**src/rtl/alu_pkg.sv**
```systemverilog
// alu_pkg: opcode and FSM state encodings shared by the ALU/mul-div block
package alu_pkg;
   typedef enum logic [3:0] {
      OP_ADD   = 4'd0,
      OP_SUB   = 4'd1,
      OP_AND   = 4'd2,
      OP_OR    = 4'd3,
      OP_XOR   = 4'd4,
      OP_SLT   = 4'd5,
      OP_SLL   = 4'd6,
      OP_SRL   = 4'd7,
      OP_SRA   = 4'd8,
      OP_SLTU  = 4'd9,
      OP_PASSB = 4'd10,
      OP_MUL   = 4'd11,
      OP_MULHU = 4'd12,
      OP_DIVU  = 4'd13,
      OP_REMU  = 4'd14,
      OP_ALTB  = 4'd15
   } alu_op_e;
   typedef enum logic [1:0] {
      S_IDLE = 2'd0,
      S_MUL  = 2'd1,
      S_DIV  = 2'd2,
      S_DONE = 2'd3
   } state_e;
   localparam logic [3:0] SINGLE_CYCLE_MAX = 4'd10;
endpackage

```
**src/rtl/muldiv_iter.sv**
```systemverilog
// muldiv_iter: one-bit-per-cycle shift-add multiplier and restoring divider
module muldiv_iter
   import alu_pkg::*;
#(
   parameter int WIDTH = 32
) (
   input  logic             clk,
   input  logic             rst,
   input  logic             flush,
   input  logic             start,
   input  logic             is_div,
   input  logic [WIDTH-1:0] a,
   input  logic [WIDTH-1:0] b,
   output logic             done,
   output logic [WIDTH-1:0] hi,
   output logic [WIDTH-1:0] lo
);
   localparam int CW = $clog2(WIDTH);
   logic [WIDTH-1:0] acc_q, acc_d, q_q, q_d, b_q, b_d, diff;
   logic [CW-1:0]    cnt_q, cnt_d;
   logic             busy_q, busy_d, div_q, div_d, ge;
   logic [WIDTH:0]   sum, rem;
   assign done = busy_q && cnt_q == CW'(WIDTH - 1);
   assign hi   = acc_d;
   assign lo   = q_d;
   // acc:q is the product pair for multiply and remainder:quotient for divide; a zero divisor naturally yields all-ones / dividend
   always_comb begin
      sum    = {1'b0, acc_q} + (q_q[0] ? {1'b0, b_q} : '0);
      rem    = {acc_q, q_q[WIDTH-1]};
      ge     = rem >= {1'b0, b_q};
      diff   = rem[WIDTH-1:0] - b_q;
      acc_d  = acc_q;
      q_d    = q_q;
      b_d    = b_q;
      cnt_d  = cnt_q;
      busy_d = busy_q;
      div_d  = div_q;
      if (start) begin
         acc_d  = '0;
         q_d    = a;
         b_d    = b;
         cnt_d  = '0;
         busy_d = 1'b1;
         div_d  = is_div;
      end else if (busy_q) begin
         acc_d  = div_q ? (ge ? diff : rem[WIDTH-1:0]) : sum[WIDTH:1];
         q_d    = div_q ? {q_q[WIDTH-2:0], ge} : {sum[0], q_q[WIDTH-1:1]};
         cnt_d  = cnt_q + 1'b1;
         busy_d = !done;
      end
      if (flush) busy_d = 1'b0;
   end
   // iteration state registers
   always_ff @(posedge clk) begin
      if (rst) begin
         acc_q  <= '0;
         q_q    <= '0;
         b_q    <= '0;
         cnt_q  <= '0;
         busy_q <= 1'b0;
         div_q  <= 1'b0;
      end else begin
         acc_q  <= acc_d;
         q_q    <= q_d;
         b_q    <= b_d;
         cnt_q  <= cnt_d;
         busy_q <= busy_d;
         div_q  <= div_d;
      end
   end
endmodule

```
**src/rtl/alu_muldiv.sv**
```systemverilog
// alu_muldiv: single-cycle ALU with iterative multiply/divide and a registered result
module alu_muldiv
   import alu_pkg::*;
#(
   parameter int WIDTH = 32
) (
   input  logic             clk,
   input  logic             rst,
   input  logic             in_valid,
   output logic             in_ready,
   input  logic [WIDTH-1:0] SrcAE,
   input  logic [WIDTH-1:0] SrcBE,
   input  logic [3:0]       ALUControlE,
   input  logic             flush,
   output logic [WIDTH-1:0] ResultE,
   output logic             out_valid,
   output logic             StallE,
   output logic             ZeroE,
   output logic             LtE
);
   localparam int SW = $clog2(WIDTH);
   state_e           state_q, state_d;
   alu_op_e          op, op_q, op_d;
   logic [WIDTH-1:0] result_q, result_d, alu_y, md_hi, md_lo, md_y;
   logic             out_valid_q, out_valid_d, accept, single, is_mul, start, md_done;
   logic [SW-1:0]    sh;
   assign op        = alu_op_e'(ALUControlE);
   assign sh        = SrcBE[SW-1:0];
   assign in_ready  = state_q == S_IDLE;
   assign StallE    = state_q == S_MUL || state_q == S_DIV;
   assign ZeroE     = SrcAE == SrcBE;
   assign LtE       = $signed(SrcAE) < $signed(SrcBE);
   assign ResultE   = result_q;
   assign out_valid = out_valid_q;
   assign accept    = in_valid && in_ready;
   assign single    = op <= SINGLE_CYCLE_MAX || op == OP_ALTB;
   assign is_mul    = op == OP_MUL || op == OP_MULHU;
   assign start     = accept && !single && !flush;
   assign md_y      = (op_q == OP_MUL || op_q == OP_DIVU) ? md_lo : md_hi;
   muldiv_iter #(.WIDTH(WIDTH)) u_iter (
      .clk    (clk),
      .rst    (rst),
      .flush  (flush),
      .start  (start),
      .is_div (!is_mul),
      .a      (SrcAE),
      .b      (SrcBE),
      .done   (md_done),
      .hi     (md_hi),
      .lo     (md_lo)
   );
   // single-cycle ALU operations; the reserved opcode falls through to PASSB
   always_comb begin
      alu_y = SrcBE;
      case (op)
         OP_ADD:  alu_y = SrcAE + SrcBE;
         OP_SUB:  alu_y = SrcAE - SrcBE;
         OP_AND:  alu_y = SrcAE & SrcBE;
         OP_OR:   alu_y = SrcAE | SrcBE;
         OP_XOR:  alu_y = SrcAE ^ SrcBE;
         OP_SLT:  alu_y = {{(WIDTH-1){1'b0}}, $signed(SrcAE) < $signed(SrcBE)};
         OP_SLL:  alu_y = SrcAE << sh;
         OP_SRL:  alu_y = SrcAE >> sh;
         OP_SRA:  alu_y = $signed(SrcAE) >>> sh;
         OP_SLTU: alu_y = {{(WIDTH-1){1'b0}}, SrcAE < SrcBE};
         default: alu_y = SrcBE;
      endcase
   end
   // control FSM, result capture and completion pulse; flush aborts and blocks accept
   always_comb begin
      state_d = state_q;
      case (state_q)
         S_IDLE:       state_d = start ? (is_mul ? S_MUL : S_DIV) : S_IDLE;
         S_MUL, S_DIV: state_d = md_done ? S_DONE : state_q;
         default:      state_d = S_IDLE;
      endcase
      if (flush) state_d = S_IDLE;
      op_d        = start ? op : op_q;
      out_valid_d = !flush && ((accept && single) || md_done);
      result_d    = flush ? result_q : (accept && single) ? alu_y : md_done ? md_y : result_q;
   end
   // state and output registers
   always_ff @(posedge clk) begin
      if (rst) begin
         state_q     <= S_IDLE;
         op_q        <= OP_ADD;
         result_q    <= '0;
         out_valid_q <= 1'b0;
      end else begin
         state_q     <= state_d;
         op_q        <= op_d;
         result_q    <= result_d;
         out_valid_q <= out_valid_d;
      end
   end
endmodule

```
**config.mk**
```make
export PLATFORM = ihp-sg13g2
export DESIGN_NAME = alu_muldiv
export DESIGN_NICKNAME = d
export VERILOG_FILES = /design/src/rtl/alu_pkg.sv /design/src/rtl/muldiv_iter.sv /design/src/rtl/alu_muldiv.sv
export SDC_FILE = /design/constraint.sdc
export NUM_CORES = 1
export LEC_CHECK = 0
export ABC_AREA = 1
export BUFFER_PORTS_ARGS = -buffer_cell sg13g2_buf_2
export CAP_MARGIN = 40
export CORE_MARGIN = 24
export CORE_UTILIZATION = 59
export CTS_CLUSTER_SIZE = 5
export DETAILED_ROUTE_END_ITERATION = 10
export PLACE_DENSITY = 0.75
export SYNTH_ARGS = -nofsm -noshare
export SYNTH_HDL_FRONTEND = slang
export SYNTH_HIERARCHICAL = 1
export SYNTH_SLANG_ARGS = --single-unit
```
**constraint.sdc**
```tcl
create_clock -name clk -period 3.7 [get_ports clk]
set_input_delay 0.37 -clock clk [delete_from_list [all_inputs] [get_ports clk]]
set_output_delay 0.37 -clock clk [all_outputs]
set_load 0.02 [all_outputs]
```
**ihp-sg13g2_excerpts/config.mk**
```make
# Some lines of ihp-sg13g2/config.mk
# A value set with ?= is a default, which the design's own settings replace.
export DONT_USE_CELLS += \
sg13g2_lgcp_1 \
sg13g2_sighold \
sg13g2_slgcp_1 \
sg13g2_dfrbp_2
export MIN_ROUTING_LAYER    ?= Metal2
export MAX_ROUTING_LAYER    ?= Metal5
```
**ihp-sg13g2_excerpts/tech.lef**
```lef
# Some lines of ihp-sg13g2/lef/sg13g2_tech.lef
LAYER Metal1
  TYPE ROUTING ;
  DIRECTION HORIZONTAL ;
  PITCH 0.42 ;
  WIDTH 0.16 ;
END Metal1
LAYER Metal2
  TYPE ROUTING ;
  DIRECTION VERTICAL ;
  PITCH 0.48 ;
  WIDTH 0.20 ;
END Metal2
LAYER Metal3
  TYPE ROUTING ;
  DIRECTION HORIZONTAL ;
  PITCH 0.42 ;
  WIDTH 0.20 ;
END Metal3
LAYER Metal4
  TYPE ROUTING ;
  DIRECTION VERTICAL ;
  PITCH 0.48 ;
  WIDTH 0.20 ;
END Metal4
LAYER Metal5
  TYPE ROUTING ;
  DIRECTION HORIZONTAL ;
  PITCH 0.42 ;
  WIDTH 0.20 ;
END Metal5
# Some lines of ihp-sg13g2/lef/sg13g2_stdcell.lef
SITE CoreSite
  CLASS CORE ;
  SIZE 0.48 BY 3.78 ;
END CoreSite
```
**ihp-sg13g2_excerpts/setRC.tcl**
```tcl
# Some lines of ihp-sg13g2/setRC.tcl
# Resistance in kohm and capacitance in pF, per um of wire. Final timing uses extracted values instead.
set_layer_rc -layer Metal2 -resistance 2.53519E-03 -capacitance 1.69121E-04
set_layer_rc -layer Metal3 -resistance 1.54329E-03 -capacitance 1.82832E-04
set_layer_rc -layer Metal4 -resistance 6.31424E-04 -capacitance 1.66454E-04
set_layer_rc -layer Metal5 -resistance 6.84051E-04 -capacitance 8.57431E-05
set_wire_rc -signal -resistance 2.07259E-03 -capacitance 1.73072E-04
set_wire_rc -clock -resistance 2.48603E-03 -capacitance 1.44812E-04
```
**ihp-sg13g2_excerpts/cells.lib**
```liberty
/* Excerpt of the cell library that the flow read, with its values unchanged. It holds, for a
   selection of cell families, the type with the most instances after synthesis of run 1. Some cells
   of the worst setup path after layout of run 1 are included. Delay tables are given for some arcs
   of that path, cut to the rows and columns near its slews and loads. Everything else is left out.
   */
/* ihp-sg13g2/lib/sg13g2_stdcell_typ_1p20V_25C.lib */
library (sg13g2_stdcell_typ_1p20V_25C) {
  delay_model : table_lookup;
  capacitive_load_unit (1,pf);
  leakage_power_unit : "1pW";
  time_unit : "1ns";
  voltage_unit : "1V";
  nom_temperature : 25;
  nom_voltage : 1.2;
  operating_conditions (sg13g2_stdcell_typ_1p20V_25C) {
    process : 1;
    temperature : 25;
    voltage : 1.2;
  }
  lu_table_template (TIMING_DELAY_7x7ds1) {
    variable_1 : input_net_transition;
    variable_2 : total_output_net_capacitance;
  }
  cell (sg13g2_a21oi_1) {
    area : 9.072;
    cell_leakage_power : 114.477;
    pin (Y) {
      direction : "output";
      function : "!((A1*A2)+B1)";
      max_capacitance : 0.3;
    }
    pin (A1) {
      direction : "input";
      capacitance : 0.00301392;
      rise_capacitance : 0.00298592;
      fall_capacitance : 0.00304192;
    }
    pin (A2) {
      direction : "input";
      capacitance : 0.00304949;
      rise_capacitance : 0.00309582;
      fall_capacitance : 0.00300316;
    }
    pin (B1) {
      direction : "input";
      capacitance : 0.00287829;
      rise_capacitance : 0.0029488;
      fall_capacitance : 0.00280779;
    }
  }
  cell (sg13g2_a21oi_2) {
    area : 14.5152;
    pin (Y) {
      direction : "output";
      function : "!((A1*A2)+B1)";
      max_capacitance : 0.6;
      timing () {
        related_pin : "A1";
        timing_sense : negative_unate;
        timing_type : combinational;
        cell_fall (TIMING_DELAY_7x7ds1) {
          index_1 ("0.0186, 0.0966");
          index_2 ("0.001, 0.0468");
          values ( \
            "0.0360945, 0.133629", \
            "0.0637239, 0.17566" \
          );
        }
      }
    }
    pin (A1) {
      direction : "input";
      capacitance : 0.00581304;
      rise_capacitance : 0.00575811;
      fall_capacitance : 0.00586796;
    }
    pin (A2) {
      direction : "input";
      capacitance : 0.00608028;
      rise_capacitance : 0.00617136;
      fall_capacitance : 0.0059892;
    }
    pin (B1) {
      direction : "input";
      capacitance : 0.00564011;
      rise_capacitance : 0.00578165;
      fall_capacitance : 0.00549856;
    }
  }
  cell (sg13g2_buf_1) {
    area : 7.2576;
    pin (X) {
      direction : "output";
      function : "A";
      max_capacitance : 0.3;
      timing () {
        related_pin : "A";
        timing_sense : positive_unate;
        timing_type : combinational;
        cell_rise (TIMING_DELAY_7x7ds1) {
          index_1 ("0.0186, 0.0966");
          index_2 ("0.001, 0.0234");
          values ( \
            "0.0497009, 0.115315", \
            "0.0829743, 0.149228" \
          );
        }
      }
    }
    pin (A) {
      direction : "input";
      capacitance : 0.00226339;
      rise_capacitance : 0.00229273;
      fall_capacitance : 0.00223405;
    }
  }
  cell (sg13g2_dfrbpq_2) {
    area : 50.8032;
    pin (Q) {
      direction : "output";
      function : "IQ";
      max_capacitance : 0.6;
      timing () {
        related_pin : "CLK";
        timing_sense : non_unate;
        timing_type : rising_edge;
        cell_fall (TIMING_DELAY_7x7ds1) {
          index_1 ("0.0186, 0.0966");
          index_2 ("0.001, 0.0468");
          values ( \
            "0.166796, 0.229169", \
            "0.204373, 0.266674" \
          );
        }
      }
    }
    pin (CLK) {
      direction : "input";
      capacitance : 0.00277906;
      rise_capacitance : 0.00297907;
      fall_capacitance : 0.00254571;
    }
    pin (D) {
      direction : "input";
      capacitance : 0.00142328;
      rise_capacitance : 0.00141333;
      fall_capacitance : 0.00143324;
    }
    pin (RESET_B) {
      direction : "input";
      capacitance : 0.00513072;
      rise_capacitance : 0.00514108;
      fall_capacitance : 0.00512209;
    }
    ff (IQ,IQN) {
      clear : "RESET_B'";
      clocked_on : "CLK";
      next_state : "D";
    }
  }
  cell (sg13g2_inv_1) {
    area : 5.4432;
    cell_leakage_power : 63.0032;
    pin (Y) {
      direction : "output";
      function : "!(A)";
      max_capacitance : 0.3;
    }
    pin (A) {
      direction : "input";
      capacitance : 0.00286745;
      rise_capacitance : 0.0029192;
      fall_capacitance : 0.00281571;
    }
  }
  cell (sg13g2_inv_4) {
    area : 10.8864;
    pin (Y) {
      direction : "output";
      function : "!(A)";
      max_capacitance : 1.2;
      timing () {
        related_pin : "A";
        timing_sense : negative_unate;
        timing_type : combinational;
        cell_rise (TIMING_DELAY_7x7ds1) {
          index_1 ("0.0186, 0.0966, 0.174");
          index_2 ("0.001, 0.0936");
          values ( \
            "0.01671, 0.0844096", \
            "0.031066, 0.126824", \
            "0.0379709, 0.16034" \
          );
        }
      }
    }
    pin (A) {
      direction : "input";
      capacitance : 0.0112211;
      rise_capacitance : 0.0114223;
      fall_capacitance : 0.0110198;
    }
  }
  cell (sg13g2_nand2_1) {
    area : 7.2576;
    cell_leakage_power : 81.2456;
    pin (Y) {
      direction : "output";
      function : "!(A*B)";
      max_capacitance : 0.3;
    }
    pin (A) {
      direction : "input";
      capacitance : 0.00288593;
      rise_capacitance : 0.00292764;
      fall_capacitance : 0.00284422;
    }
    pin (B) {
      direction : "input";
      capacitance : 0.00297812;
      rise_capacitance : 0.00309603;
      fall_capacitance : 0.0028602;
    }
  }
  cell (sg13g2_nand3_1) {
    area : 9.072;
    pin (Y) {
      direction : "output";
      function : "!(A*B*C)";
      max_capacitance : 0.3;
      timing () {
        related_pin : "A";
        timing_sense : negative_unate;
        timing_type : combinational;
        cell_fall (TIMING_DELAY_7x7ds1) {
          index_1 ("0.0186, 0.0966");
          index_2 ("0.001, 0.0234");
          values ( \
            "0.0439296, 0.180243", \
            "0.0694206, 0.217081" \
          );
        }
      }
    }
    pin (A) {
      direction : "input";
      capacitance : 0.00287977;
      rise_capacitance : 0.00291574;
      fall_capacitance : 0.0028438;
    }
    pin (B) {
      direction : "input";
      capacitance : 0.00300949;
      rise_capacitance : 0.00311491;
      fall_capacitance : 0.00290407;
    }
    pin (C) {
      direction : "input";
      capacitance : 0.00297917;
      rise_capacitance : 0.00310025;
      fall_capacitance : 0.00285809;
    }
  }
  cell (sg13g2_nor3_2) {
    area : 16.3296;
    pin (Y) {
      direction : "output";
      function : "!(A+B+C)";
      max_capacitance : 0.6;
      timing () {
        related_pin : "C";
        timing_sense : negative_unate;
        timing_type : combinational;
        cell_rise (TIMING_DELAY_7x7ds1) {
          index_1 ("0.0186, 0.0966");
          index_2 ("0.001, 0.0468");
          values ( \
            "0.0462979, 0.253526", \
            "0.0695274, 0.282839" \
          );
        }
      }
    }
    pin (A) {
      direction : "input";
      capacitance : 0.00575969;
      rise_capacitance : 0.00569391;
      fall_capacitance : 0.00582547;
    }
    pin (B) {
      direction : "input";
      capacitance : 0.0057518;
      rise_capacitance : 0.00575015;
      fall_capacitance : 0.00575344;
    }
    pin (C) {
      direction : "input";
      capacitance : 0.00557185;
      rise_capacitance : 0.00574315;
      fall_capacitance : 0.00540054;
    }
  }
  cell (sg13g2_o21ai_1) {
    area : 9.072;
    pin (Y) {
      direction : "output";
      function : "!((A1+A2)*B1)";
      max_capacitance : 0.3;
      timing () {
        related_pin : "A1";
        timing_sense : negative_unate;
        timing_type : combinational;
        cell_rise (TIMING_DELAY_7x7ds1) {
          index_1 ("0.0186, 0.0966");
          index_2 ("0.001, 0.0234");
          values ( \
            "0.0668415, 0.223627", \
            "0.0953483, 0.256032" \
          );
        }
      }
    }
    pin (A1) {
      direction : "input";
      capacitance : 0.00337155;
      rise_capacitance : 0.00346418;
      fall_capacitance : 0.00327892;
    }
    pin (A2) {
      direction : "input";
      capacitance : 0.0033406;
      rise_capacitance : 0.00352754;
      fall_capacitance : 0.00315366;
    }
    pin (B1) {
      direction : "input";
      capacitance : 0.00320963;
      rise_capacitance : 0.00329962;
      fall_capacitance : 0.00311964;
    }
  }
}
```
The excerpt's cells in the synthesized netlist of run 1.
Cells by type: a21oi_1 (number 485, area 4399.9 sq um); nand2_1 (number 414, area 3004.6 sq um); inv_1 (number 357, area 1943.2 sq um); o21ai_1 (number 321, area 2912.1 sq um); buf_1 (number 193, area 1400.7 sq um); nand3_1 (number 176, area 1596.7 sq um); a21oi_2 (number 17, area 246.8 sq um); nor3_2 (number 3, area 49.0 sq um); inv_4 (number 2, area 21.8 sq um); types not in the excerpt (27) (number 1121, area 16687.1 sq um); total (number 3089, area 32261.9 sq um).

Slew, load and delay along the final worst setup path of run 1. Loads are pin plus wire capacitance. Wire resistance can move a delay away from a plain table lookup.

Kind: reg-to-reg. Clock arrival at the launching flip-flop: 0.3790 ns.

Arc by arc: dfrbpq_2 (pins CLK -> Q, edges rise -> fall, input wire delay 0.0000 ns, slew at the input 0.0264 ns, load 0.0197 pF, arc delay 0.1959 ns); inv_4 (pins A -> Y, edges fall -> rise, input wire delay 0.0002 ns, slew at the input 0.0429 ns, load 0.0164 pF, arc delay 0.0338 ns); nor2_2 (pins A -> Y, edges rise -> fall, input wire delay 0.0001 ns, slew at the input 0.0276 ns, load 0.0133 pF, arc delay 0.0424 ns); o21ai_1 (pins A1 -> Y, edges fall -> rise, input wire delay 0.0002 ns, slew at the input 0.0357 ns, load 0.0165 pF, arc delay 0.1821 ns); nand2_2 (pins A -> Y, edges rise -> fall, input wire delay 0.0002 ns, slew at the input 0.1911 ns, load 0.0073 pF, arc delay 0.0828 ns); nand2_2 (pins A -> Y, edges fall -> rise, input wire delay 0.0001 ns, slew at the input 0.0605 ns, load 0.0138 pF, arc delay 0.0525 ns); nand2_2 (pins A -> Y, edges rise -> fall, input wire delay 0.0002 ns, slew at the input 0.0451 ns, load 0.0106 pF, arc delay 0.0575 ns); nand2_2 (pins A -> Y, edges fall -> rise, input wire delay 0.0001 ns, slew at the input 0.0464 ns, load 0.0103 pF, arc delay 0.0422 ns); nand3_1 (pins A -> Y, edges rise -> fall, input wire delay 0.0001 ns, slew at the input 0.0421 ns, load 0.0127 pF, arc delay 0.1244 ns); nand2_2 (pins A -> Y, edges fall -> rise, input wire delay 0.0002 ns, slew at the input 0.1352 ns, load 0.0098 pF, arc delay 0.0632 ns); nand3_1 (pins A -> Y, edges rise -> fall, input wire delay 0.0001 ns, slew at the input 0.0496 ns, load 0.0098 pF, arc delay 0.1094 ns); nand2_2 (pins A -> Y, edges fall -> rise, input wire delay 0.0001 ns, slew at the input 0.1056 ns, load 0.0086 pF, arc delay 0.0556 ns); (+21 left out); buf_1 (pins A -> X, edges rise -> rise, input wire delay 0.0001 ns, slew at the input 0.0366 ns, load 0.0068 pF, arc delay 0.0743 ns); buf_1 (pins A -> X, edges rise -> rise, input wire delay 0.0001 ns, slew at the input 0.0369 ns, load 0.0037 pF, arc delay 0.0655 ns); buf_1 (pins A -> X, edges rise -> rise, input wire delay 0.0000 ns, slew at the input 0.0256 ns, load 0.0111 pF, arc delay 0.0821 ns); a21oi_2 (pins A1 -> Y, edges rise -> fall, input wire delay 0.0002 ns, slew at the input 0.0534 ns, load 0.0057 pF, arc delay 0.0591 ns); nand3_1 (pins C -> Y, edges fall -> rise, input wire delay 0.0001 ns, slew at the input 0.0545 ns, load 0.0043 pF, arc delay 0.0558 ns); nand3_1 (pins A -> Y, edges rise -> fall, input wire delay 0.0000 ns, slew at the input 0.0434 ns, load 0.0086 pF, arc delay 0.0997 ns); nor2_2 (pins A -> Y, edges fall -> rise, input wire delay 0.0001 ns, slew at the input 0.1058 ns, load 0.0136 pF, arc delay 0.1066 ns); nor2_2 (pins B -> Y, edges rise -> fall, input wire delay 0.0001 ns, slew at the input 0.0779 ns, load 0.0097 pF, arc delay 0.0509 ns); nor2b_2 (pins B_N -> Y, edges fall -> fall, input wire delay 0.0002 ns, slew at the input 0.0560 ns, load 0.0058 pF, arc delay 0.0940 ns); nor3_2 (pins C -> Y, edges fall -> rise, input wire delay 0.0000 ns, slew at the input 0.0365 ns, load 0.0039 pF, arc delay 0.0649 ns); nand3b_1 (pins A_N -> Y, edges rise -> rise, input wire delay 0.0000 ns, slew at the input 0.0761 ns, load 0.0056 pF, arc delay 0.0928 ns); a21oi_1 (pins A1 -> Y, edges rise -> fall, input wire delay 0.0001 ns, slew at the input 0.0635 ns, load 0.0021 pF, arc delay 0.0611 ns).

Arrival time: 3.9050 ns. Required time: 3.9469 ns. Setup slack: 0.0419 ns.

==> results.txt, run 1 <==
----------------------------------------------------
[Flow run]
  Max capacitance violation total ... 0

[Clock network]
  Clock-pin slew of the registers on the worst-case setup and hold paths ... 0.03 ns
  CTS Buf Count ... 49
  Buffer type at the clock tree root ... buf_8
  Depth of the CTS H-tree ... 5
  Buffer levels on the longest clock path ... 3
  Clock network latency to the later pin of the worst-skew pair ... 0.38 ns
  Number of buffers inserted for hold repair after clock tree synthesis ... 0
  TritonCTS clock tree ... built
  Total number of clock tree sinks ... 142

[Routing]
  1st-pass router iterations ... 5
  DRT Wirelength ... 98,000 µm
  Metal3 Routed Length ... 40,800 µm
  Post-route DRC ... 0
  Metal4 layer wire length in the routed design ... 14,500 µm
  Via/cell ratio ... 6.71
  Number of routed nets with antenna violations ... 0
  Routed length on Metal2 ... 42,400 µm
  Routed length per instance ... 27.8 µm
  Drt initial violations ... 2,431
  Total number of vias ... 23,600

[Synthesis]
  Netlist area before placement ... 32,300 µm²
  Warning count from the yosys run ... 4
  Sequential area share after synthesis ... 21.6%
  Synthesized instance count ... 3,089
  Primary FF master, synth ... dfrbpq_1
  Yosys top cell by area ... dfrbpq_1
  Average cell area after synthesis ... 10.4 µm²
  Post-synth top area share ... 21.6%
  Leading cell types by total area after synthesis ... dfrbpq_1 (22%), a21oi_1 (14%), nand2_1 (9.3%)
  Number of register bits inferred by synthesis ... 142
  Library cells used by synthesis ... 36

[Place]
  Post-detailed-placement half-perimeter wirelength ... 79,000 µm
  Input/output buffers ... 108
  Place WS ... 0.0587 ns
  Final weighted congestion in routability-driven placement ... 0.624

[Critical path]
  Maximum fanout encountered on the critical timing path ... 3
  Worst reg2reg path depth ... 44
  CP max stage cell ... dfrbpq_2
  Crit end category ... flop
  Reg-to-Reg End ... ResultE[13]
  WP data required ... 3.95 ns
  Most common cell type on the critical path ... buf_1
  Worst path max stage delay ... 0.20 ns
  Startpoint types ... flop
  Beginning of the worst register-to-register path ... u_iter/b_q[1]
  Reg2reg setup slack ... 0.04 ns
  Critical Path End ... ResultE[13]
  Startpoint of the worst setup timing path ... u_iter/b_q[1]
  Worst setup path category ... flop to flop
  Critical path arrival ... 3.91 ns

[Finish]
  Number of nets in the finished design ... 3,583
  Fraction of final layout cells sized beyond drive strength 1 ... 11.1%
  N_diodes ... 0
  Area added between synthesis and finish ... 13.9%

[Timing]
  Shortest clock period the worst path allows after layout ... 3.66 ns
  Setup slack after layout ... 0.0419 ns
  Tightest hold margin ... 0.138 ns
  Pin slew with the least headroom to its limit ... 0.534 ns
  Number of endpoints failing setup at the final stage ... 0
  Number of hold violations in the final report ... 0
  Setup repair after global routing missed its margin ... true
  Max-fanout violation count ... 1
  Max Clock Skew ... 0.0110 ns
  Final critical-path share of the clock period ... 98.9%
  Worst slew margin ... 78.7%
  Max Clock Freq ... 273 MHz
  Final slew viol count ... 0

[GRT]
  Via count of the first global-routing pass ... 20,900
  First-pass GRT wire length ... 142,000 µm
  Residual overflow from global routing ... 0
  Pin count of the biggest net entering global routing ... 17
  Antenna violations before repair ... 0
  GRT Util Overall ... 15.1%

[Floorplanning]
  Total Die Area ... 79,400 µm²
  Floorplan die width ... 282 µm
  Vertical die dimension ... 282 µm
  Core area ... 53,900 µm²
  Number of rows in the core area ... 61
  IO Count ... 109
  Effective utilization at floorplan ... 59.9%
  Number of well taps ... 0

[Power and ir drop]
  Leakage Power ... 1.24 µW
  Worst IR Drop VDD ... 3.30 mV
  Power per cell area ... 144 nW/µm²

[Hold path]
  HP Class ... input port to flop

[Outcome]
  Failing checks ... fanout limit
  Result of the run ... finished with violations

----------------------------------------------------
[worst min path at each step]
stage	start	to	slack, ns	depth (start not counted)
after floorplan	op_q[3]	op_q[3]	0.28	2
after global placement	op_q[3]	op_q[3]	0.29	2
after detailed placement	op_q[3]	op_q[3]	0.30	2
after CTS	flush	u_iter/busy_q	0.09	2
after global routing	flush	u_iter/busy_q	0.11	2
final	flush	u_iter/busy_q	0.14	2
[what timing repair did]
item,4_1_cts,5_1_grt
setup buffers,0,116
setup endpoints to repair,0,41
gates resized for setup,0,80
[cells in the mapped netlist (7+ instances only)]
master / instances
a21o_1: 22
a21oi_1: 485
a21oi_2: 17
a221oi_1: 29
a22oi_1: 94
and2_1: 40
buf_1: 193
buf_2: 18
buf_4: 11
buf_8: 7
dfrbpq_1: 142
inv_1: 357
inv_2: 13
mux2_1: 18
nand2_1: 414
nand2_2: 106
nand2b_1: 70
nand2b_2: 7
nand3_1: 176
nand3b_1: 15
nand4_1: 14
nor2_1: 296
nor2_2: 12
nor2b_1: 63
nor3_1: 75
nor4_1: 16
o21ai_1: 321
xnor2_1: 34
xor2_1: 8
[power breakdown]
part	switching [µW]	internal, µW
Sequential	27.3	2140
Clock	584	1290
Combinational	817	416
Total	1430	3850
[critical path: cells and delay by family (launching register included)]
kind	cells	cell delay (ns)
AOI/OAI and AO/OA	3	0.30
buffers and inverters	21	1.46
DFF	1	0.20
and+or+nand+nor	20	1.52
[placed cells by master, fill, tap and decap left out, types with 40 or more instances in the layout]
master / netlist / routed
nand2_1: 414 / 392
o21ai_1: 321 / 321
nor2_1: 296 / 292
nor2b_1: 63 / 62
nand2_2: 106 / 128
tiehi: 2 / 142
buf_2: 18 / 118
nand3_1: 176 / 176
a22oi_1: 94 / 94
nand2b_1: 70 / 70
inv_1: 357 / 360
buf_1: 193 / 338
a21oi_1: 485 / 474
nor3_1: 75 / 72
dfrbpq_1: 142 / 137
and2_1: 40 / 40
[layer usage]
metal | GRT usage, % | part of all wire (%) | vias up
Metal5 | 0 | 0.33 | -
Metal4 | 2.73 | 15 | 57
Metal3 | 22.7 | 42 | 1941
Metal2 | 36.6 | 43 | 10600
Metal1 | - | - | 11100
[sequential cells by signal, summed over array words and instances (netlist names)]
register,flops
ResultE,32
u_iter/acc_q,32
u_iter/b_q,32
u_iter/q_q,32
u_iter/cnt_q,5
op_q,4
state_q,2
out_valid,1
u_iter/busy_q,1
u_iter/div_q,1
[through the flow]
step	instances	TNS, ns	cell area (µm²)	power (µW)	util (%)
global placement	3345	0	34000	3240	63.1
floorplan	3229	0	33300	2970	-
detailed placement	3345	0	34000	3260	63.1
finish	3523	0	36700	5280	68.2
global route	3523	-3.34	36700	5460	68.2
CTS	3408	0	35600	5130	66.1
[area by class of cell]
cell class / instances / area (µm²)
repair buffers: 462 / 3650
flip-flops and latches: 142 / 6970
inverters: 372 / 2090
fillers: 2903 / 17200
clock buffers: 49 / 1500
clock inverters: 14 / 76.2
multi-input cells: 2342 / 21400
tie cells: 142 / 1030
[kinds of logic (layout without fill, tap and decap cells)]
kind of cell	after synthesis	count (layout)	synth area share [%]
AO/OA/AOI/OAI	968	968	28.8
other	2	142	0.0450
XOR/XNOR	42	42	1.89
multiplexers	18	18	1.01
buffers and inverters	603	897	12.5
flip-flops	142	142	21.6
AND/OR/NAND/NOR	1314	1314	34.2
Note: power is estimated with default switching activity, not from simulation.
==> inputs of run 2 (changes only) <==
CTS_CLUSTER_SIZE = default   (was 5)
clock period = 3.6 ns   (was 3.7 ns; I/O delays follow)
==> run 2 against run 1 <==
- the run ends with fanout limit, setup timing unresolved
- maximum frequency is 1.6% lower
- worst hold slack worse by 0.0093 ns
- sequential share of layout area is 0.081 points lower
- register-to-register slack worse by 0.16 ns
- routed wire length is 1.2% lower
- clock-buffer cell count stayed put
- via count is 2.0% lower
- final cell count is 0.45% lower
- flip-flop and latch count stayed put
- design area is 0.38% higher
- non-clock buffer count is 16 lower
- highest routed layer unchanged
==> results.txt, run 2 (synthesized netlist as in run 1, its figures left out) <==
----------------------------------------------------
[Critical path]
  Startpoint types ... flop (unchanged)
  WP data required ... 3.85 ns (was 3.95 ns)
  Worst path max stage delay ... 0.21 ns (was 0.20 ns)
  Worst setup path category ... flop to flop (unchanged)
  Startpoint of the worst setup timing path ... u_iter/b_q[0] (was u_iter/b_q[1])
  Family of cells with the greatest summed delay on the critical path ... simple AND/OR/NAND/NOR gates (unchanged)
  CP max stage cell ... dfrbpq_1 (was dfrbpq_2)
  Maximum fanout encountered on the critical timing path ... 3 (unchanged)
  Critical path arrival ... 3.97 ns (was 3.91 ns)
  Beginning of the worst register-to-register path ... u_iter/b_q[0] (was u_iter/b_q[1])
  Crit end category ... flop (unchanged)
  Most common cell type on the critical path ... buf_1 (unchanged)
  Sum of buffers and inverters on the critical path ... 22 (was 21)

[Flow run]
  Max capacitance violation total ... 0 (unchanged)

[Finish]
  Fraction of final layout cells sized beyond drive strength 1 ... 12.3% (was 11.1%)
  N_diodes ... 0 (unchanged)
  Count of filler cells inserted in the layout ... 2,943 (was 2,903)
  Leading cell types in the layout, fill and taps excluded ... a21oi_1 (471), nand2_1 (384), inv_1 (352) (was a21oi_1 (474), nand2_1 (392), inv_1 (360))
  Final standard cell area without fillers ... 36,900 µm² (was 36,700 µm²)
  Non-Filler Instances ... 3,507 (was 3,523)
  Area added between synthesis and finish ... 14.3% (was 13.9%)
  Most frequent standard cell in the layout excluding fill and tap cells ... a21oi_1 (unchanged)
  Number of nets in the finished design ... 3,567 (was 3,583)

[Clock network]
  Buffer levels on the longest clock path ... 3 (unchanged)
  Buffer type at the clock tree root ... buf_8 (unchanged)
  CTS Buf Count ... 49 (unchanged)
  TritonCTS clock tree ... built (unchanged)
  Clock-pin slew of the registers on the worst-case setup and hold paths ... 0.03 ns (about the same)
  Depth of the CTS H-tree ... 5 (unchanged)
  Total number of clock tree sinks ... 142 (unchanged)
  Number of buffers inserted for hold repair after clock tree synthesis ... 0 (unchanged)
  Clock network latency to the later pin of the worst-skew pair ... 0.39 ns (was 0.38 ns)

[Timing]
  Max-fanout violation count ... 1 (unchanged)
  Pin slew with the least headroom to its limit ... 0.530 ns (was 0.534 ns)
  Number of hold violations in the final report ... 0 (unchanged)
  Number of endpoints failing setup at the final stage ... 2 (was 0)
  Final slew viol count ... 0 (unchanged)
  Max Clock Skew ... 0.0256 ns (was 0.0110 ns)
  Worst slew margin ... 78.9% (was 78.7%)
  Max Clock Freq ... 269 MHz (was 273 MHz)
  Total negative slack for setup checks ... -0.155 ns (was 0 ns)
  Setup slack after layout ... -0.119 ns (was 0.0419 ns)
  Setup repair after global routing missed its margin ... true (unchanged)
  Tightest hold margin ... 0.129 ns (was 0.138 ns)
  Shortest clock period the worst path allows after layout ... 3.72 ns (was 3.66 ns)
  Final critical-path share of the clock period ... 103% (was 98.9%)

[Routing]
  Total number of vias ... 23,200 (was 23,600)
  Via/cell ratio ... 6.60 (was 6.71)
  1st-pass router iterations ... 5 (unchanged)
  Post-route DRC ... 0 (unchanged)
  Routed length per instance ... 27.6 µm (was 27.8 µm)
  DRT Wirelength ... 96,800 µm (was 98,000 µm)
  Number of routed nets with antenna violations ... 0 (unchanged)
  Drt initial violations ... 2,293 (was 2,431)

[GRT]
  First-pass GRT wire length ... 142,000 µm (about the same)
  Antenna violations before repair ... 0 (unchanged)
  Via count of the first global-routing pass ... 21,000 (was 20,900)
  Residual overflow from global routing ... 0 (unchanged)
  GRT Util Overall ... 15.0% (was 15.1%)
  Pin count of the biggest net entering global routing ... 17 (unchanged)

[Power and ir drop]
  Leakage Power ... 1.24 µW (about the same)
  Worst IR Drop VDD ... 3.43 mV (was 3.30 mV)
  Power per cell area ... 149 nW/µm² (was 144 nW/µm²)

[Hold path]
  HP Class ... input port to flop (unchanged)
  Min-delay src ... flush (unchanged)

[Place]
  Input/output buffers ... 108 (unchanged)
  Placement-stage cell area ... 34,100 µm² (was 34,000 µm²)
  Post-detailed-placement half-perimeter wirelength ... 78,700 µm (was 79,000 µm)
  Place WS ... -0.0542 ns (was 0.0587 ns)
  DP Cell Count ... 3,345 (unchanged)
  Final weighted congestion in routability-driven placement ... 0.639 (was 0.624)

[Outcome]
  Failing checks ... fanout limit, setup timing (was fanout limit)
  Result of the run ... finished with violations (unchanged)

[Floorplanning]
  Core area ... 53,900 µm² (unchanged)
  Vertical die dimension ... 282 µm (unchanged)
  Floorplan die width ... 282 µm (unchanged)
  IO Count ... 109 (unchanged)
  Effective utilization at floorplan ... 59.9% (unchanged)
  Number of well taps ... 0 (unchanged)
  Total Die Area ... 79,400 µm² (unchanged)
  Number of rows in the core area ... 61 (unchanged)

----------------------------------------------------
## run 2: layout make-up
type / instances / area, µm² / share of cell area (%)
multi-input cells: 2342 / 21500 / 58.3
flip-flops and latches: 142 / 6960 / 18.9
repair buffers: 446 / 3700 / 10.0
inverters: 372 / 2100 / 5.69
clock buffers: 49 / 1500 / 4.08
tie cells: 142 / 1030 / 2.79
clock inverters: 14 / 76.2 / 0.207
## run 2: power breakdown
part,internal [µW],switching (µW)
Combinational,480,851
Clock,1330,610
Sequential,2200,27.4
## run 2: final timing paths
| kind | end | slack, ns | depth (start not counted) |
|---|---|---|---|
| min reg2reg | op_q[3] | 0.31 | 2 |
| max | ResultE[13] | -0.12 | 45 |
| min | u_iter/busy_q | 0.13 | 2 |
| max reg2reg | ResultE[13] | -0.12 | 45 |
## run 2: routing by layer
layer | up-vias | wire length, µm | track usage, %
Metal5 | - | 227 | 0.00857
Metal4 | 31 | 12000 | 2.37
Metal3 | 1568 | 40500 | 22.9
Metal2 | 10500 | 44200 | 36.5
Metal1 | 11000 | - | -
## run 2: through the flow
step	power (µW)	util, %
2_1_floorplan	3060	-
3_3_place_gp	3330	63.2
3_5_place_dp	3350	63.2
4_1_cts	5290	66.2
5_1_grt	5700	68.4
6_report	5500	68.4
## run 2: what timing repair did
item                                    4_1_cts  5_1_grt
endpoints found under the setup margin        7       49
resized for setup                             1      112
setup buffers                                 2       97
pin swaps                                     0       71
gates cloned                                  0        0
==> inputs of run 3 (changes only) <==
CTS_CLUSTER_DIAMETER = 40   (was default)
CTS_CLUSTER_SIZE = 5   (was default)
clock period = 4.5 ns   (was 3.6 ns; I/O delays follow)
==> run 3 against run 2 <==
- the run ends with fanout limit unresolved
- combinational power shrank 32%
- register-to-register slack better by 0.70 ns
- critical path depth down 3
- clock power is 20% lower
- clock-buffer cell count is the same
- maximum frequency is 5.2% lower
- clock skew shrank 0.017 ns
- worst setup slack improved by 0.70 ns
==> results.txt, run 3 (synthesized netlist as in run 1, its figures left out) <==
----------------------------------------------------
[Routing]
  Post-route DRC ... 0 (unchanged)
  Routed length per instance ... 27.9 µm (was 27.6 µm)
  Total number of vias ... 22,900 (was 23,200)
  1st-pass router iterations ... 5 (unchanged)
  Drt initial violations ... 2,394 (was 2,293)
  DRT Wirelength ... 94,600 µm (was 96,800 µm)
  Via/cell ratio ... 6.73 (was 6.60)
  Number of routed nets with antenna violations ... 0 (unchanged)

[Timing]
  Max Clock Freq ... 255 MHz (was 269 MHz)
  Final critical-path share of the clock period ... 87.2% (was 103%)
  Final slew viol count ... 0 (unchanged)
  Pin slew with the least headroom to its limit ... 0.647 ns (was 0.530 ns)
  Number of hold violations in the final report ... 0 (unchanged)
  Setup repair after global routing missed its margin ... false (was true)
  Total negative slack for setup checks ... 0 ns (was -0.155 ns)
  Setup slack after layout ... 0.577 ns (was -0.119 ns)
  Number of endpoints failing setup at the final stage ... 0 (was 2)
  Max-fanout violation count ... 1 (unchanged)
  Shortest clock period the worst path allows after layout ... 3.92 ns (was 3.72 ns)
  Max Clock Skew ... 0.00820 ns (was 0.0256 ns)
  Worst slew margin ... 74.2% (was 78.9%)

[Finish]
  Non-Filler Instances ... 3,395 (was 3,507)
  Count of filler cells inserted in the layout ... 3,081 (was 2,943)
  Final standard cell area without fillers ... 35,500 µm² (was 36,900 µm²)
  Fraction of final layout cells sized beyond drive strength 1 ... 9.37% (was 12.3%)
  Area added between synthesis and finish ... 10.0% (was 14.3%)
  Most frequent standard cell in the layout excluding fill and tap cells ... a21oi_1 (unchanged)
  Leading cell types in the layout, fill and taps excluded ... a21oi_1 (485), nand2_1 (414), inv_1 (371) (was a21oi_1 (471), nand2_1 (384), inv_1 (352))
  Number of nets in the finished design ... 3,455 (was 3,567)
  N_diodes ... 0 (unchanged)

[Clock network]
  Post-CTS Setup Bufs ... 0 (was 2)
  Number of buffers inserted for hold repair after clock tree synthesis ... 0 (unchanged)
  Clock-pin slew of the registers on the worst-case setup and hold paths ... 0.03 ns (about the same)
  Count of instances resized after the clock tree is built ... 0 (was 1)
  TritonCTS clock tree ... built (unchanged)
  Depth of the CTS H-tree ... 5 (unchanged)
  CTS Buf Count ... 49 (unchanged)
  Buffer levels on the longest clock path ... 3 (unchanged)
  Buffer type at the clock tree root ... buf_8 (unchanged)
  Clock network latency to the later pin of the worst-skew pair ... 0.38 ns (was 0.39 ns)
  Total number of clock tree sinks ... 142 (unchanged)

[GRT]
  Antenna violations before repair ... 0 (unchanged)
  Highest-utilization routing layer at the global route stage ... Metal2 (unchanged)
  Residual overflow from global routing ... 0 (unchanged)
  Via count of the first global-routing pass ... 20,900 (was 21,000)
  First-pass GRT wire length ... 143,000 µm (was 142,000 µm)
  GR Metal4 Demand/Resource ... 1.91% (was 2.37%)
  Routing usage on Metal3 ... 22.8% (was 22.9%)
  GRT Util Overall ... 15.1% (was 15.0%)
  Pin count of the biggest net entering global routing ... 17 (unchanged)
  Metal2 usage in global routing ... 37.6% (was 36.5%)

[Critical path]
  Reg2reg setup slack ... 0.58 ns (was -0.12 ns)
  Crit end category ... flop (unchanged)
  Critical path arrival ... 4.16 ns (was 3.97 ns)
  Maximum fanout encountered on the critical timing path ... 8 (was 3)
  Most common cell type on the critical path ... nand2_2 (was buf_1)
  CP max stage cell ... buf_1 (was dfrbpq_1)
  WP data required ... 4.74 ns (was 3.85 ns)
  Worst path max stage delay ... 0.28 ns (was 0.21 ns)
  Worst setup path category ... flop to flop (unchanged)
  Worst reg2reg path depth ... 42 (was 45)
  Beginning of the worst register-to-register path ... u_iter/b_q[0] (unchanged)
  Startpoint of the worst setup timing path ... u_iter/b_q[0] (unchanged)
  Startpoint types ... flop (unchanged)

[Hold path]
  HP Class ... input port to flop (unchanged)
  Worst hold path depth ... 2 (unchanged)
  Min-delay src ... flush (unchanged)

[Power and ir drop]
  Power per cell area ... 119 nW/µm² (was 149 nW/µm²)
  Worst IR Drop VDD ... 3.60 mV (was 3.43 mV)
  Overall Power ... 4240 µW (was 5500 µW)
  Leakage Power ... 1.28 µW (was 1.24 µW)

[Place]
  DP Cell Count ... 3,332 (was 3,345)
  Post-detailed-placement half-perimeter wirelength ... 79,200 µm (was 78,700 µm)
  Input/output buffers ... 108 (unchanged)
  Place WS ... 0.648 ns (was -0.0542 ns)
  Final weighted congestion in routability-driven placement ... 0.663 (was 0.639)
  Placement-stage cell area ... 33,900 µm² (was 34,100 µm²)

[Floorplanning]
  Floorplan die width ... 282 µm (unchanged)
  Vertical die dimension ... 282 µm (unchanged)
  Number of well taps ... 0 (unchanged)
  Core area ... 53,900 µm² (unchanged)
  IO Count ... 109 (unchanged)
  Number of rows in the core area ... 61 (unchanged)
  Total Die Area ... 79,400 µm² (unchanged)
  Effective utilization at floorplan ... 59.9% (unchanged)

[Outcome]
  Result of the run ... finished with violations (unchanged)
  Failing checks ... fanout limit (was fanout limit, setup timing)

[Flow run]
  Max capacitance violation total ... 0 (unchanged)

----------------------------------------------------
==> run 3: changes by cell type in the layout (fill, tap and decap cells not counted), sizes merged <==
cell	change
buf	-112
==> run 3: final cells by class <==
cell class	instances	area (µm²)	area share [%]
Clock buffer	49	1500	4.24
Clock inverter	14	76.2	0.215
Inverter	372	2060	5.80
Multi-Input combinational cell	2342	21300	59.9
Sequential cell	142	6960	19.6
Tie cell	142	1030	2.90
Timing Repair Buffer	334	2620	7.38
==> run 3: power breakdown <==
| group | total, µW | switching [µW] | internal, µW |
|---|---|---|---|
| clock | 1550 | 483 | 1060 |
| sequential | 1780 | 22.2 | 1760 |
| combinational | 910 | 628 | 281 |
| total | 4240 | 1130 | 3100 |
==> run 3: layer usage <==
| metal | wire (µm) | vias up |
|---|---|---|
| Metal1 | - | 10800 |
| Metal2 | 43000 | 10400 |
| Metal3 | 39900 | 1559 |
| Metal4 | 11400 | 58 |
| Metal5 | 337 | - |
==> run 3: path summary, 6_finish.rpt <==
check,to
worst min-delay path,u_iter/busy_q
worst max-delay path,ResultE[17]
worst max register to register,ResultE[17]
worst min register to register,ResultE[27]
==> run 3: through the flow <==
step / util, % / hold slack, ns
3_3_place_gp: 62.9 / 0.290
3_5_place_dp: 62.9 / 0.302
2_1_floorplan: - / 0.278
4_1_cts: 65.9 / 0.181
5_1_grt: 65.9 / 0.180
6_report: 65.9 / 0.223
==> run 3: worst max-delay path, delay by kind of cell, from the launching register on <==
kind,cells,cell delay [ns]
buffers and inverters,4,0.62
DFF,1,0.24
and+or+nand+nor,34,2.46
AOI/OAI and AO/OA,4,0.45
